`src/rtl/btn_debounce_pkg.sv`:
```
// Shared defaults and sizing helper for the button debouncer.
package btn_debounce_pkg;

  localparam int unsigned DEF_WIDTH          = 6;
  localparam int unsigned DEF_SYNC_STAGES    = 2;
  localparam int unsigned DEF_TICK_DIV       = 500;
  localparam int unsigned DEF_DEBOUNCE_TICKS = 100;

  // Bits needed to count 0..n-1, never narrower than one bit.
  function automatic int unsigned cnt_width(input int unsigned n);
    return (n <= 1) ? 1 : $clog2(n);
  endfunction

endpackage

```
`src/rtl/btn_debounce_chan.sv`:
```
// One debounce channel: synchronizer, stability counter, optional edge strobes.
// Strobes exist only when BTN_DEBOUNCE_EDGE_EN is defined.
module btn_debounce_chan
  import btn_debounce_pkg::*;
#(
  parameter int unsigned SYNC_STAGES    = DEF_SYNC_STAGES,
  parameter int unsigned DEBOUNCE_TICKS = DEF_DEBOUNCE_TICKS,
  parameter logic        INIT_BIT       = 1'b0
) (
  input  logic clk,
  input  logic reset_n,
  input  logic raw_i,
  input  logic tick_i,
  output logic level_o,
  output logic rise_o,
  output logic fall_o
);

  localparam int unsigned CNT_W = cnt_width(DEBOUNCE_TICKS);

  logic [SYNC_STAGES-1:0] sync_q;
  logic                   sync;
  logic [CNT_W-1:0]       cnt_q, cnt_d;
  logic                   level_q, level_d;

  assign sync = sync_q[SYNC_STAGES-1];

  // Counter only advances while the synchronized input disagrees with the accepted level.
  always_comb begin
    cnt_d   = cnt_q;
    level_d = level_q;
    if (sync == level_q) begin
      cnt_d = '0;
    end else if (tick_i) begin
      if (cnt_q == CNT_W'(DEBOUNCE_TICKS - 1)) begin
        level_d = sync;
        cnt_d   = '0;
      end else begin
        cnt_d = cnt_q + CNT_W'(1);
      end
    end
  end

  always_ff @(posedge clk or negedge reset_n) begin
    if (!reset_n) begin
      sync_q  <= {SYNC_STAGES{INIT_BIT}};
      cnt_q   <= '0;
      level_q <= INIT_BIT;
    end else begin
      sync_q  <= {sync_q[SYNC_STAGES-2:0], raw_i};
      cnt_q   <= cnt_d;
      level_q <= level_d;
    end
  end

  assign level_o = level_q;

`ifdef BTN_DEBOUNCE_EDGE_EN
  logic rise_q, fall_q;

  // Strobes register alongside level_q so they coincide with the new level.
  always_ff @(posedge clk or negedge reset_n) begin
    if (!reset_n) begin
      rise_q <= 1'b0;
      fall_q <= 1'b0;
    end else begin
      rise_q <= level_d & ~level_q;
      fall_q <= ~level_d & level_q;
    end
  end

  assign rise_o = rise_q;
  assign fall_o = fall_q;
`else
  assign rise_o = 1'b0;
  assign fall_o = 1'b0;
`endif

endmodule

```
`src/rtl/btn_debounce.sv`:
```
// Multi-channel button debouncer with a shared tick prescaler.
// Define BTN_DEBOUNCE_EDGE_EN to enable rise_pulse/fall_pulse strobes.
module btn_debounce
  import btn_debounce_pkg::*;
#(
  parameter int unsigned      WIDTH          = DEF_WIDTH,
  parameter int unsigned      SYNC_STAGES    = DEF_SYNC_STAGES,
  parameter int unsigned      TICK_DIV       = DEF_TICK_DIV,
  parameter int unsigned      DEBOUNCE_TICKS = DEF_DEBOUNCE_TICKS,
  parameter logic [WIDTH-1:0] INIT_LEVEL     = '0
) (
  input  logic             clk,
  input  logic             reset_n,
  input  logic [WIDTH-1:0] raw_in,
  output logic [WIDTH-1:0] level_out,
  output logic [WIDTH-1:0] rise_pulse,
  output logic [WIDTH-1:0] fall_pulse
);

  localparam int unsigned DIV_W = cnt_width(TICK_DIV);

  logic [DIV_W-1:0] div_q, div_d;
  logic             tick;

  // Free-running prescaler; tick marks the last count of each period.
  always_comb begin
    tick  = (div_q == DIV_W'(TICK_DIV - 1));
    div_d = tick ? '0 : div_q + DIV_W'(1);
  end

  always_ff @(posedge clk or negedge reset_n) begin
    if (!reset_n) begin
      div_q <= '0;
    end else begin
      div_q <= div_d;
    end
  end

  for (genvar g = 0; g < WIDTH; g++) begin : g_chan
    btn_debounce_chan #(
      .SYNC_STAGES   (SYNC_STAGES),
      .DEBOUNCE_TICKS(DEBOUNCE_TICKS),
      .INIT_BIT      (INIT_LEVEL[g])
    ) u_chan (
      .clk    (clk),
      .reset_n(reset_n),
      .raw_i  (raw_in[g]),
      .tick_i (tick),
      .level_o(level_out[g]),
      .rise_o (rise_pulse[g]),
      .fall_o (fall_pulse[g])
    );
  end

endmodule
```
`config.mk`:
```
export PLATFORM = ihp-sg13g2
export DESIGN_NAME = btn_debounce
export DESIGN_NICKNAME = d
export VERILOG_FILES = /design/src/rtl/btn_debounce_pkg.sv /design/src/rtl/btn_debounce_chan.sv /design/src/rtl/btn_debounce.sv
export SDC_FILE = /design/constraint.sdc
export NUM_CORES = 1
export LEC_CHECK = 0
export ABC_AREA = 1
export BUFFER_PORTS_ARGS = -buffer_cell sg13g2_buf_2
export CAP_MARGIN = 20
export CORE_MARGIN = 20
export CORE_UTILIZATION = 28
export CTS_CLUSTER_SIZE = 6
export DETAILED_ROUTE_END_ITERATION = 10
export PLACE_DENSITY = 0.46
export SYNTH_ARGS = -nofsm -noshare
export SYNTH_HDL_FRONTEND = slang
export SYNTH_SLANG_ARGS = --single-unit
```
`constraint.sdc`:
```
create_clock -name clk -period 1.48 [get_ports clk]
set_clock_uncertainty 0.2 [all_clocks]
set_input_delay 0.444 -clock clk [delete_from_list [all_inputs] [get_ports clk]]
set_output_delay 0.444 -clock clk [all_outputs]
set_load 0.03 [all_outputs]
```
# ---- Yosys cells after proc, flatten, opt, wreduce, memory -nomap -nowiden
# Cells that the tools add are included.
dict set report totals {
  regBits 69
  input_bits 8
  elab_cells 76
}
dict set report op_classes {
  n_addsub 7
  eq_ne 13
  mux 19
  bitwise_logic 6
  n_reduce_logical 12
}
# cell n
set ops {}
lappend ops {{7-bit 2-to-1 mux} 18}
lappend ops {{7-bit by 1-bit adder with 7-bit output (second input constant)} 6}
lappend ops {{7-bit equality test (second input constant)} 6}
lappend ops {{3-bit AND reduction} 6}
lappend ops {{2-bit nonzero test} 6}
lappend ops {{9-bit by 1-bit adder with 9-bit output (second input constant)} 1}
lappend ops {{9-bit equality test (second input constant)} 1}
lappend ops {{9-bit 2-to-1 mux} 1}
lappend ops {{1-bit equality test} 6}
lappend ops {{1-bit NOT} 6}

# ---- Longest topological paths before layout
# Gate-level depths: netlist of the first run.
dict set report depth {
  ltp_word 4
  ltp_mapped 9
}

# ---- Modules after synthesis
# A second synthesis of the first run with hierarchy kept.
dict set report hier_totals {
  hier_cells 357
  hier_area_um2 6012.9
}
# module n_inst cells_per_inst area_each_um2 seq_area_each_um2
set modules_own_cells {}
lappend modules_own_cells {btn_debounce_chan 6 52 876.4 489.9}
lappend modules_own_cells {btn_debounce 1 45 754.8 440.9}

# ---- Worst setup path after synthesis of the first run
# No wires, ideal clock.
dict set report synth_timing {
  kind {register to register}
  from {register div_q[0]}
  to {register g_chan[0].u_chan.cnt_q[6]}
  setup_ns 0.120
  arrival_ns 0.833
  t_required_ns 1.160
  path_slack_ns 0.327
  stages_incl_launch_ff 9
  synth_period_minus_slack_ns 1.153
  cell_sequence {dfrbpq_1 nand2_2 nor2_2 nand2_1 nor2b_1 buf_4 buf_8 nand4_1 nand2_1}
}
dict set report synth_between {
  elab_chain_cells 2
}
# element line
set synth_rtl {}
lappend synth_rtl {{start: declaration} btn_debounce.sv:22} ;# logic [DIV_W-1:0] div_q, div_d;
lappend synth_rtl {{start signal: assignment} btn_debounce.sv:35} ;# div_q <= div_d;
lappend synth_rtl {{9-bit equality test} btn_debounce.sv:27} ;# tick = (div_q == DIV_W'(TICK_DIV - 1));
lappend synth_rtl {{2-bit nonzero test (no line)} -}
lappend synth_rtl {{end signal: assignment} btn_debounce_chan.sv:51} ;# cnt_q <= cnt_d;
lappend synth_rtl {{end: declaration} btn_debounce_chan.sv:23} ;# logic [CNT_W-1:0] cnt_q, cnt_d;
# Every way passes these cells.
# A chain may end at the register's enable or synchronous reset.

# ---- Worst setup path after layout of the first run
dict set report layout_timing {
  from {register div_q[0]}
  to {register g_chan[5].u_chan.cnt_q[5]}
}
dict set report layout_between {
  elab_chain_cells 2
}
# element line
set layout_rtl {}
lappend layout_rtl {{9-bit equality test} btn_debounce.sv:27}
lappend layout_rtl {{2-bit nonzero test (no line)} -}
lappend layout_rtl {{end signal: assignment} btn_debounce_chan.sv:51}
lappend layout_rtl {{end: declaration} btn_debounce_chan.sv:23}
# Every way passes these cells.

==> summary.txt, run 1 <==
Route
  • Vias: 2558
  • Antenna Nets Post-Route: 0
  • Wirelength per Cell: 19.2 um
  • Pre-antenna DRT Iters: 4
  • Drc violations: 0
  • First DRT Iteration DRCs: 110
  • Vias per inst: 5.43
  • Routed WL: 9.06 mm

Synth
  • Synth cell types: 24
  • Post-synthesis xor/xnor area fraction: 2.80%
  • Most instantiated library cell after synthesis: dfrbpq_1
  • Synth top cells by count: dfrbpq_1 (69), nor2_1 (64), nand2_1 (60)
  • Primary FF master, synth: dfrbpq_1
  • Synth Warn #: 1
  • Cells after Synth: 410
  • Post-synthesis average cell area: 15.2 sq um
  • Post-synthesis mux area share: 0%
  • Compound-gate portion of the synthesized area: 7.47%
  • Number of synthesized register bits: 69
  • Top cell type's share of synthesized area: 54.4%
  • Sequential area share after synthesis: 54.4%
  • Area contributors post-synth: dfrbpq_1 (54%), nor2_1 (7.5%), nand2_1 (7.0%)
  • Cell taking the most area after synthesis: dfrbpq_1
  • Mapped cell area: 6220 sq um
  • Largest family of logic cells by synthesized area: simple AND/OR/NAND/NOR gates
  • Simple-gate share of the synthesized area: 26.8%

STA
  • Final setup viols: 0
  • Max Slew Vio Count: 0
  • Achievable frequency: 0.747 GHz
  • RSZ-0062 raised after global routing: no
  • Final hold violations: 0
  • Max-slew headroom: 90.2%
  • Fin crit period: 1.34 ns
  • Fin crit share: 90.4%
  • Post-route setup TNS: 0 ns
  • Max-fanout violation count: 1
  • Worst-Margin Slew: 0.246 ns
  • Final WS setup: 0.142 ns
  • Hold slack: 0.0350 ns

Die
  • Initial core utilization: 29.1%
  • Tapcells: 0
  • Die area: 35700 sq um
  • Die Span Y: 189 um
  • # IOs: 26
  • Standard-cell row count: 38
  • Core Region: 21400 sq um
  • Chip width: 189 um

Global route
  • Metal3 Use GR: 6.24%
  • All-Layer GR Usage: 3.77%
  • Grt ovf: 0
  • Largest net degree at the start of global routing: 17
  • Metal2 usage: 9.16%
  • GR peak layer: Metal2
  • Vias in the first global route: 2765
  • Antenna violations before repair: 0
  • GR Layer Usage Metal4: 0%
  • Global-route wire length before repair: 15.5 mm

Run status
  • Status: finished, violations left
  • Failing checks: fanout limit

Worst setup path
  • Crit path max-delay family: simple AND/OR/NAND/NOR gates
  • WS Path Type: reg -> reg
  • Nature of the critical path startpoint: register
  • Critical-path top delay cell: dfrbpq_1
  • Required time of the critical path: 1.45 ns
  • CP max stage delay: 0.21 ns
  • Logic depth of the worst path, buffers included: 8
  • Worst r2r path cells: 8
  • Critical path endpoint category: register
  • Crit-path cells: nand2_2 -> nor2_2 -> nand3_1 -> buf_4 -> buf_2 -> nand2_1 -> nand2b_1 -> a21oi_1
  • Arrival time worst endpoint: 1.30 ns
  • Worst path bufs/invs: 2
  • CP max FO: 7

Worst hold path
  • HP Class: in -> reg
  • Hold depth: 1

Clock network
  • Root buf cell: buf_8
  • Bufs on Longest Clock Path: 2
  • Num CTS Buffers: 17
  • Register clock-pin slew on the reported worst setup and hold paths: 0.03 ns
  • CTS H-tree depth: 4
  • Number of setup buffers added after CTS: 0
  • CTS Sinks: 69
  • Worst-Skew Late Latency: 0.30 ns
  • CTS tree: built

Power and ir drop
  • LEAKAGE: 915 nW
  • Sequential power share: 51.1%
  • NetSw: 749 uW
  • Comb pwr share: 2.2%
  • Switching share of power: 15.2%
  • Final Power: 4.94 mW
  • Power per cell area: 674 nW/um^2
  • Internal power: 4.19 mW
  • Max VDD drop: 10.3 mV
  • Clock Power Share: 46.7%

Placed design
  • DP Area: 6410 sq um
  • Routability congestion estimate: 0.477
  • Dpl hpwl: 6.74 mm
  • Buffers on Ports: 13
  • Post-place setup slack: 0.122 ns

Finish
  • Antenna diodes: 0
  • Area growth from synthesis to layout: 17.8%
  • Share of layout cells above drive strength 1: 12.1%
  • Nets: 470
  • Fin area: 7330 sq um

Flow run
  • Max_cap viols: 0
[what timing repair did]
action                                 4_1_cts  5_1_grt
gates resized for setup                      0        2
hold buffers                                 6        0
endpoints found under the hold margin        6        0
setup endpoints to repair                    0        4
[layout by cell type (no fill, tap or decap), types with 5 or more instances in the layout]
cell type and n:
nand3_1 14, nor2b_2 6, buf_1 15, dlygate4sd3_1 6, nand2b_1 9, dfrbpq_1 69, a21oi_1 31, nand2_1 60
buf_2 21, xnor2_1 10, nor3_1 24, nor2b_1 10, buf_16 16, tielo 12, inv_1 62, nor2_2 5
nor2_1 64, o21ai_1 19
[power by group through the flow]
| stage | combinational (mW) | clock (mW) | sequential [mW] |
|---|---|---|---|
| 2_1_floorplan | 0.0556 | 0 | 2.54 |
| 3_3_place_gp | 0.0995 | 0 | 2.54 |
| 3_5_place_dp | 0.0999 | 0 | 2.54 |
| 4_1_cts | 0.109 | 2.35 | 2.52 |
| 5_1_grt | 0.123 | 2.44 | 2.52 |
| 6_report | 0.109 | 2.31 | 2.52 |
[metal layers]
| metal | routed length [um] | part of all wire (%) |
|---|---|---|
| Metal4 | 41 | 0.45 |
| Metal5 | 0 | 0 |
| Metal3 | 4090 | 45 |
| Metal2 | 4930 | 54 |
[flip-flops by register name (all words and copies together), names as in the netlist]
register               flops
g_chan.u_chan.sync_q      12
g_chan.u_chan.level_o      6
g_chan.u_chan.cnt_q       42
div_q                      9
[worst paths after layout]
kind	startpoint	slack, ns	to
worst max-delay path	div_q[0]	0.14	g_chan[5].u_chan.cnt_q[5]
worst min-delay path	raw_in[4]	0.03	g_chan[4].u_chan.sync_q[0]
worst max register to register	div_q[0]	0.14	g_chan[5].u_chan.cnt_q[5]
worst min register to register	div_q[0]	0.08	div_q[0]
max in group asynchronous	reset_n	0.56	div_q[0]
min in group asynchronous	reset_n	0.20	g_chan[1].u_chan.cnt_q[2]
[per-stage QoR]
| step | utilization, % | cells |
|---|---|---|
| 6_report | 34.3 | 471 |
| 5_1_grt | 34.3 | 471 |
| 4_1_cts | 34.2 | 471 |
| 3_5_place_dp | 30.0 | 437 |
| 3_3_place_gp | 30.0 | 437 |
| 2_1_floorplan | - | 421 |
[cell type report]
class | count | area [sq um]
fill | 1397 | 14000
sequential | 69 | 3380
multi-input combinational | 265 | 2310
clock buffer | 17 | 749
timing repair buffer | 46 | 464
inverter | 51 | 278
tie | 12 | 87.1
clock inverter | 11 | 59.9
[kinds of logic (layout without fill, tap and decap cells)]
family	after synthesis	in the layout
AO/OA/AOI/OAI	51	51
XOR/XNOR	12	12
buffers and inverters	75	125
flip-flops	69	69
other	1	12
AND/OR/NAND/NOR	202	202
(Power assumes the default switching activity.)
==> run 2, diff against run 1 <==
CORE_ASPECT_RATIO = 0.6   (was not set)
==> run 2 against run 1 <==
  * Global-route usage barely moved
  * Combinational power about the same
  * The run still ends with fanout limit unresolved
  * Count of clock-buffer cells in the layout is the same
  * Final area barely moved
  * Largest cell class unchanged
  * Clock power barely moved
==> summary.txt, run 2 (synthesized netlist as in run 1, its figures left out) <==
Run status
  • Status: finished, violations left
  • Failing checks: fanout limit

Finish
  • Biggest regs: g_chan.u_chan.cnt_q: 42 flops, g_chan.u_chan.sync_q: 12 flops, div_q: 9 flops
  • Biggest register: g_chan.u_chan.cnt_q
  • Nets: 469 (-0.21%)
  • Layout Cells excl Fill: 470 (-0.21%)
  • Final core utilization: 34.8% (+0.52 points)
  • Area growth from synthesis to layout: 17.8% (about the same)
  • Max reg flops: 42 (unchanged)
  • Most frequent cells in the layout: dfrbpq_1 (69), nor2_1 (64), inv_1 (62)
  • Commonest non-fill, non-tap cell in the layout: dfrbpq_1
  • Share of layout cells above drive strength 1: 12.6% (+0.45 points)
  • Fin area: 7320 sq um (about the same)
  • Antenna diodes: 0 (unchanged)

Clock network
  • Num CTS Buffers: 17 (unchanged)
  • CTS H-tree depth: 4 (unchanged)
  • Register clock-pin slew on the reported worst setup and hold paths: 0.03 ns (about the same)
  • Number of setup buffers added after CTS: 0 (unchanged)
  • Worst-Skew Late Latency: 0.29 ns (about the same)
  • CTS tree: built
  • Root buf cell: buf_8
  • Bufs on Longest Clock Path: 2 (unchanged)
  • CTS Sinks: 69 (unchanged)

Power and ir drop
  • Max VDD drop: 8.09 mV (-22%)
  • LEAKAGE: 901 nW (-1.6%)
  • Power per cell area: 675 nW/um^2 (about the same)

Global route
  • Vias in the first global route: 2765 (unchanged)
  • All-Layer GR Usage: 3.75% (-0.019 points)
  • Global-route wire length before repair: 15.5 mm (-0.32%)
  • Grt ovf: 0 (unchanged)
  • Largest net degree at the start of global routing: 17 (unchanged)
  • Antenna violations before repair: 0 (unchanged)

Placed design
  • DP Area: 6400 sq um (-0.11%)
  • Routability congestion estimate: 0.465 (-2.6%)
  • Buffers on Ports: 13 (unchanged)
  • Dpl hpwl: 7.07 mm (+4.9%)
  • Dpl cells: 436 (-0.23%)

Route
  • Drc violations: 0 (unchanged)
  • Pre-antenna DRT Iters: 6 (+2)
  • Metal3 WL post-DR: 4.79 mm (+17%)
  • Metal4 wire len: 71 um (+73%)
  • Antenna Nets Post-Route: 0 (unchanged)
  • Routed WL: 9.39 mm (+3.6%)
  • Vias per inst: 5.37 (-1.1%)
  • First DRT Iteration DRCs: 88 (-20%)
  • Metal2 wire length: 4.52 mm (-8.2%)
  • Wirelength per Cell: 20.0 um (+3.8%)
  • Vias: 2524 (-1.3%)

STA
  • Max-slew headroom: 89.9% (-0.27 points)
  • Post-route setup TNS: 0 ns (unchanged)
  • Achievable frequency: 0.763 GHz (+2.1%)
  • Fin crit period: 1.31 ns (-0.0273 ns)
  • Final setup viols: 0 (unchanged)
  • Final hold violations: 0 (unchanged)
  • Max-fanout violation count: 1 (unchanged)
  • Worst-Margin Slew: 0.253 ns (+0.00687 ns)
  • RSZ-0062 raised after global routing: no
  • Max Slew Vio Count: 0 (unchanged)
  • Fin crit share: 88.6% (-1.8 points)

Worst setup path
  • Required time of the critical path: 1.46 ns (about the same)
  • WS Path Type: reg -> reg
  • Arrival time worst endpoint: 1.29 ns (about the same)
  • Nature of the critical path startpoint: register
  • Reg-to-reg startpoint: g_chan[0].u_chan.cnt_q[0]
  • Critical path endpoint category: register
  • Critical path origin: g_chan[0].u_chan.cnt_q[0]
  • CP max FO: 4 (-3)

Die
  • Tapcells: 0 (unchanged)
  • Die Span Y: 155 um (-18%)
  • Die area: 36100 sq um (+1.1%)
  • # IOs: 26 (unchanged)
  • Core Region: 21000 sq um (-1.5%)
  • Standard-cell row count: 29 (-24%)
  • Initial core utilization: 29.5% (+0.45 points)
  • Chip width: 232 um (+23%)

Flow run
  • Max_cap viols: 0 (unchanged)

Worst hold path
  • Min-delay src: raw_in[0]
  • HP Class: in -> reg
-- run 2: through the flow --
stage | power (mW) | hold slack [ns] | setup WS, ns
3_3_place_gp | 2.64 | -0.0151 | 0.127
5_1_grt | 5.08 | 0.00451 | 0.0444
2_1_floorplan | 2.60 | -0.0164 | 0.327
6_report | 4.94 | 0.0382 | 0.169
4_1_cts | 4.99 | 0.0180 | 0.0793
3_5_place_dp | 2.64 | -0.0158 | 0.0680
-- run 2: area by class of cell --
type	count	area, sq um
fillers	1346	13700
flip-flops and latches	69	3380
multi-input cells	265	2310
clock buffers	17	749
repair buffers	45	459
inverters	51	278
tie cells	12	87.1
clock inverters	11	59.9
-- run 2: timing repair --
item                       CTS  global route
hold endpoints to repair     6             0
gates resized for setup      0             4
hold buffers                 6             0
setup endpoints to repair    0             8
-- run 2: routing by layer --
layer / global-route usage [%] / vias up / share of wire, %
Metal5: 0 / - / 0
Metal4: 0 / 0 / 0.76
Metal3: 7.26 / 13 / 51
Metal2: 7.78 / 1077 / 48
Metal1: - / 1434 / -
-- run 2: path summary, 6_finish.rpt --
path                                                   end  slack (ns)  cells after the start
worst max-delay path             g_chan[0].u_chan.cnt_q[6]        0.17                      9
worst min-delay path            g_chan[0].u_chan.sync_q[0]        0.04                      1
worst max register to register   g_chan[0].u_chan.cnt_q[6]        0.17                      9
worst min register to register                    div_q[0]        0.08                      1
max in group asynchronous        g_chan[4].u_chan.cnt_q[2]        0.56                      3
min in group asynchronous         g_chan[1].u_chan.level_o        0.24                      2
-- run 2: critical path, cell delays in order, from the launching register on --
cell and delay (ns):
dfrbpq_1 0.19, nand2_1 0.13, nor2_1 0.17, nand2_1 0.16, nor2_1 0.11, inv_1 0.06
nand2_1 0.05, nand2_1 0.05, nand2_1 0.04, nand2_1 0.04
-- run 2: report_power, final --
part           internal (mW)  switching (mW)
logic                 0.0341          0.0766
clock network           1.64           0.672
registers               2.52         0.00357
total                   4.19           0.752
==> run 3, diff against run 2 <==
MAX_ROUTING_LAYER = Metal4   (was not set)
clock period = 1.6 ns   (was 1.48 ns; I/O delays follow)
==> run 3 against run 2 <==
  * The run ends with hold timing, fanout limit unresolved
  * Critical path depth up 1
  * Count of clock-buffer cells in the layout unchanged
  * Fmax down 7.6%
  * Worst hold slack worse by 0.044 ns
  * Final cell count down 0.85%
  * Register-to-register slack about the same
  * Power down 7.5%
  * First-iteration DRC count up 10%
  * Final area down 1.1%
  * Largest cell class unchanged
==> summary.txt, run 3 (synthesized netlist as in run 1, its figures left out) <==
Placed design
  • Routability congestion estimate: 0.569 (+22%)
  • Dpl hpwl: 6.96 mm (-1.6%)
  • Buffers on Ports: 13 (unchanged)

STA
  • Final hold violations: 2 (+2)
  • Hold slack: -0.00536 ns (-0.0436 ns)
  • Final setup viols: 0 (unchanged)
  • Max Slew Vio Count: 0 (unchanged)
  • Achievable frequency: 0.705 GHz (-7.6%)
  • Fin crit period: 1.42 ns (+0.108 ns)
  • Max-slew headroom: 89.6% (-0.27 points)
  • RSZ-0062 raised after global routing: no
  • Post-route setup TNS: 0 ns (unchanged)
  • Worst-Margin Slew: 0.260 ns (+0.00688 ns)
  • Fin crit share: 88.7% (+0.10 points)
  • Max-fanout violation count: 1 (unchanged)

Clock network
  • Bufs on Longest Clock Path: 2 (unchanged)
  • CTS tree: built
  • CTS Sinks: 69 (unchanged)
  • Num CTS Buffers: 17 (unchanged)
  • CTS H-tree depth: 4 (unchanged)
  • Register clock-pin slew on the reported worst setup and hold paths: 0.03 ns (about the same)
  • Root buf cell: buf_8
  • Worst-Skew Late Latency: 0.29 ns (about the same)
  • Number of setup buffers added after CTS: 0 (unchanged)

Worst hold path
  • HP Class: reg -> reg
  • Hold depth: 0 (-1)
  • WHS Endpoint: g_chan[1].u_chan.sync_q[1]
  • Min-delay src: g_chan[1].u_chan.sync_q[0]

Route
  • Vias per inst: 5.54 (+3.2%)
  • Antenna Nets Post-Route: 0 (unchanged)
  • Drc violations: 0 (unchanged)
  • Vias: 2583 (+2.3%)
  • Wirelength per Cell: 20.5 um (+2.5%)
  • First DRT Iteration DRCs: 97 (+10%)
  • Routed WL: 9.54 mm (+1.7%)
  • Pre-antenna DRT Iters: 4 (-2)

Worst setup path
  • Critical-path top delay cell: dfrbpq_1
  • Critical path endpoint category: register
  • CP max stage delay: 0.21 ns (+0.02 ns)
  • CP max FO: 8 (+4)
  • Required time of the critical path: 1.57 ns (+0.11 ns)
  • Worst R2R End: g_chan[0].u_chan.cnt_q[4]
  • Reg2reg setup slack: 0.18 ns (about the same)
  • Nature of the critical path startpoint: register
  • Arrival time worst endpoint: 1.39 ns (+0.10 ns)
  • WS Path Type: reg -> reg
  • Worst r2r path cells: 10 (+1)
  • Reg-to-reg startpoint: div_q[0]
  • Crit-path cells: nand2_2 -> nor2_2 -> nand2_1 -> nor2b_1 -> buf_2 -> buf_2 -> nand2_1 -> nor2b_1 -> nor2_1 -> nor2_1

Die
  • Standard-cell row count: 29 (unchanged)
  • Chip width: 232 um (unchanged)
  • Die Span Y: 155 um (unchanged)
  • Initial core utilization: 29.5% (unchanged)
  • # IOs: 26 (unchanged)
  • Core Region: 21000 sq um (unchanged)
  • Die area: 36100 sq um (unchanged)
  • Tapcells: 0 (unchanged)

Finish
  • Antenna diodes: 0 (unchanged)
  • Fill count: 1370 (+1.8%)
  • Biggest register: g_chan.u_chan.cnt_q
  • Commonest non-fill, non-tap cell in the layout: dfrbpq_1
  • Most frequent cells in the layout: dfrbpq_1 (69), nor2_1 (64), inv_1 (62)
  • Nets: 465 (-0.85%)
  • Max reg flops: 42 (unchanged)
  • Biggest regs: g_chan.u_chan.cnt_q: 42 flops, g_chan.u_chan.sync_q: 12 flops, div_q: 9 flops
  • Share of layout cells above drive strength 1: 11.2% (-1.4 points)
  • Area growth from synthesis to layout: 16.5%
  • Final core utilization: 34.4% (-0.37 points)

Global route
  • Grt ovf: 0 (unchanged)
  • Largest net degree at the start of global routing: 17 (unchanged)
  • Antenna violations before repair: 0 (unchanged)
  • Vias in the first global route: 2833 (+2.5%)
  • Global-route wire length before repair: 15.9 mm (+3.1%)
  • All-Layer GR Usage: 5.30% (+1.5 points)

Run status
  • Failing checks: hold timing, fanout limit
  • Status: finished, violations left

Flow run
  • Max_cap viols: 0 (unchanged)

Power and ir drop
  • Power per cell area: 631 nW/um^2 (-6.5%)
  • Max VDD drop: 8.23 mV (+1.7%)
  • LEAKAGE: 900 nW (-0.13%)
[run 3: cell types whose count changed in the layout (fill, tap and decap cells not counted), sizes merged]
cell	previous run	this run
buf	56	54
dlygate4sd3	6	4
[run 3: what timing repair did]
item | in CTS | in global routing
hold buffers | 4 | 0
endpoints found under the hold margin | 4 | 0
resized for setup | 0 | 0
[run 3: cell type report]
cell class / count / area, sq um / area share, %
repair buffers: 41 / 385 / 5.31
clock buffers: 17 / 749 / 10.3
flip-flops and latches: 69 / 3380 / 46.6
multi-input cells: 265 / 2310 / 31.8
inverters: 51 / 278 / 3.83
clock inverters: 11 / 59.9 / 0.826
tie cells: 12 / 87.1 / 1.20
[run 3: stage by stage]
step | cell area, sq um | hold WS [ns] | cells | worst slack (ns) | power (mW)
finish | 7250 | -0.00536 | 466 | 0.181 | 4.57
global route | 7250 | 0.000638 | 466 | 0.0517 | 4.70
CTS | 7250 | 0.00159 | 466 | 0.193 | 4.62
detailed placement | 6370 | -0.0158 | 434 | 0.194 | 2.44
global placement | 6370 | -0.0155 | 434 | 0.246 | 2.45
floorplan | 6300 | -0.0164 | 421 | 0.447 | 2.40
[run 3: where the power goes]
group / switching [mW] / internal, mW
clock: 0.627 / 1.51
sequential: 0.00355 / 2.33
combinational: 0.0711 / 0.0273
[run 3: per-layer routing]
layer	up-vias	GRT usage, %	wire length [um]
Metal1	1422	-	-
Metal2	1145	8.13	4570
Metal3	16	7.18	4880
Metal4	0	0	96
Metal5	-	-	0
[run 3: how the worst max path moves through the flow]
stage	slack (ns)	endpoint	startpoint
6_report	0.18	g_chan[0].u_chan.cnt_q[4]	div_q[0]
5_1_grt	0.05	g_chan[5].u_chan.cnt_q[6]	div_q[0]
4_1_cts	0.19	g_chan[5].u_chan.cnt_q[6]	div_q[0]
3_5_place_dp	0.19	g_chan[5].u_chan.cnt_q[6]	div_q[0]
3_3_place_gp	0.25	g_chan[5].u_chan.cnt_q[6]	div_q[0]
2_1_floorplan	0.45	g_chan[0].u_chan.cnt_q[6]	div_q[0]
[run 3: worst max-delay path, delay by kind of cell, from the launching register on]
kind	cells	cell delay [ns]
AND/OR/NAND/NOR	8	0.62
buffers and inverters	2	0.29
flip-flops	1	0.21
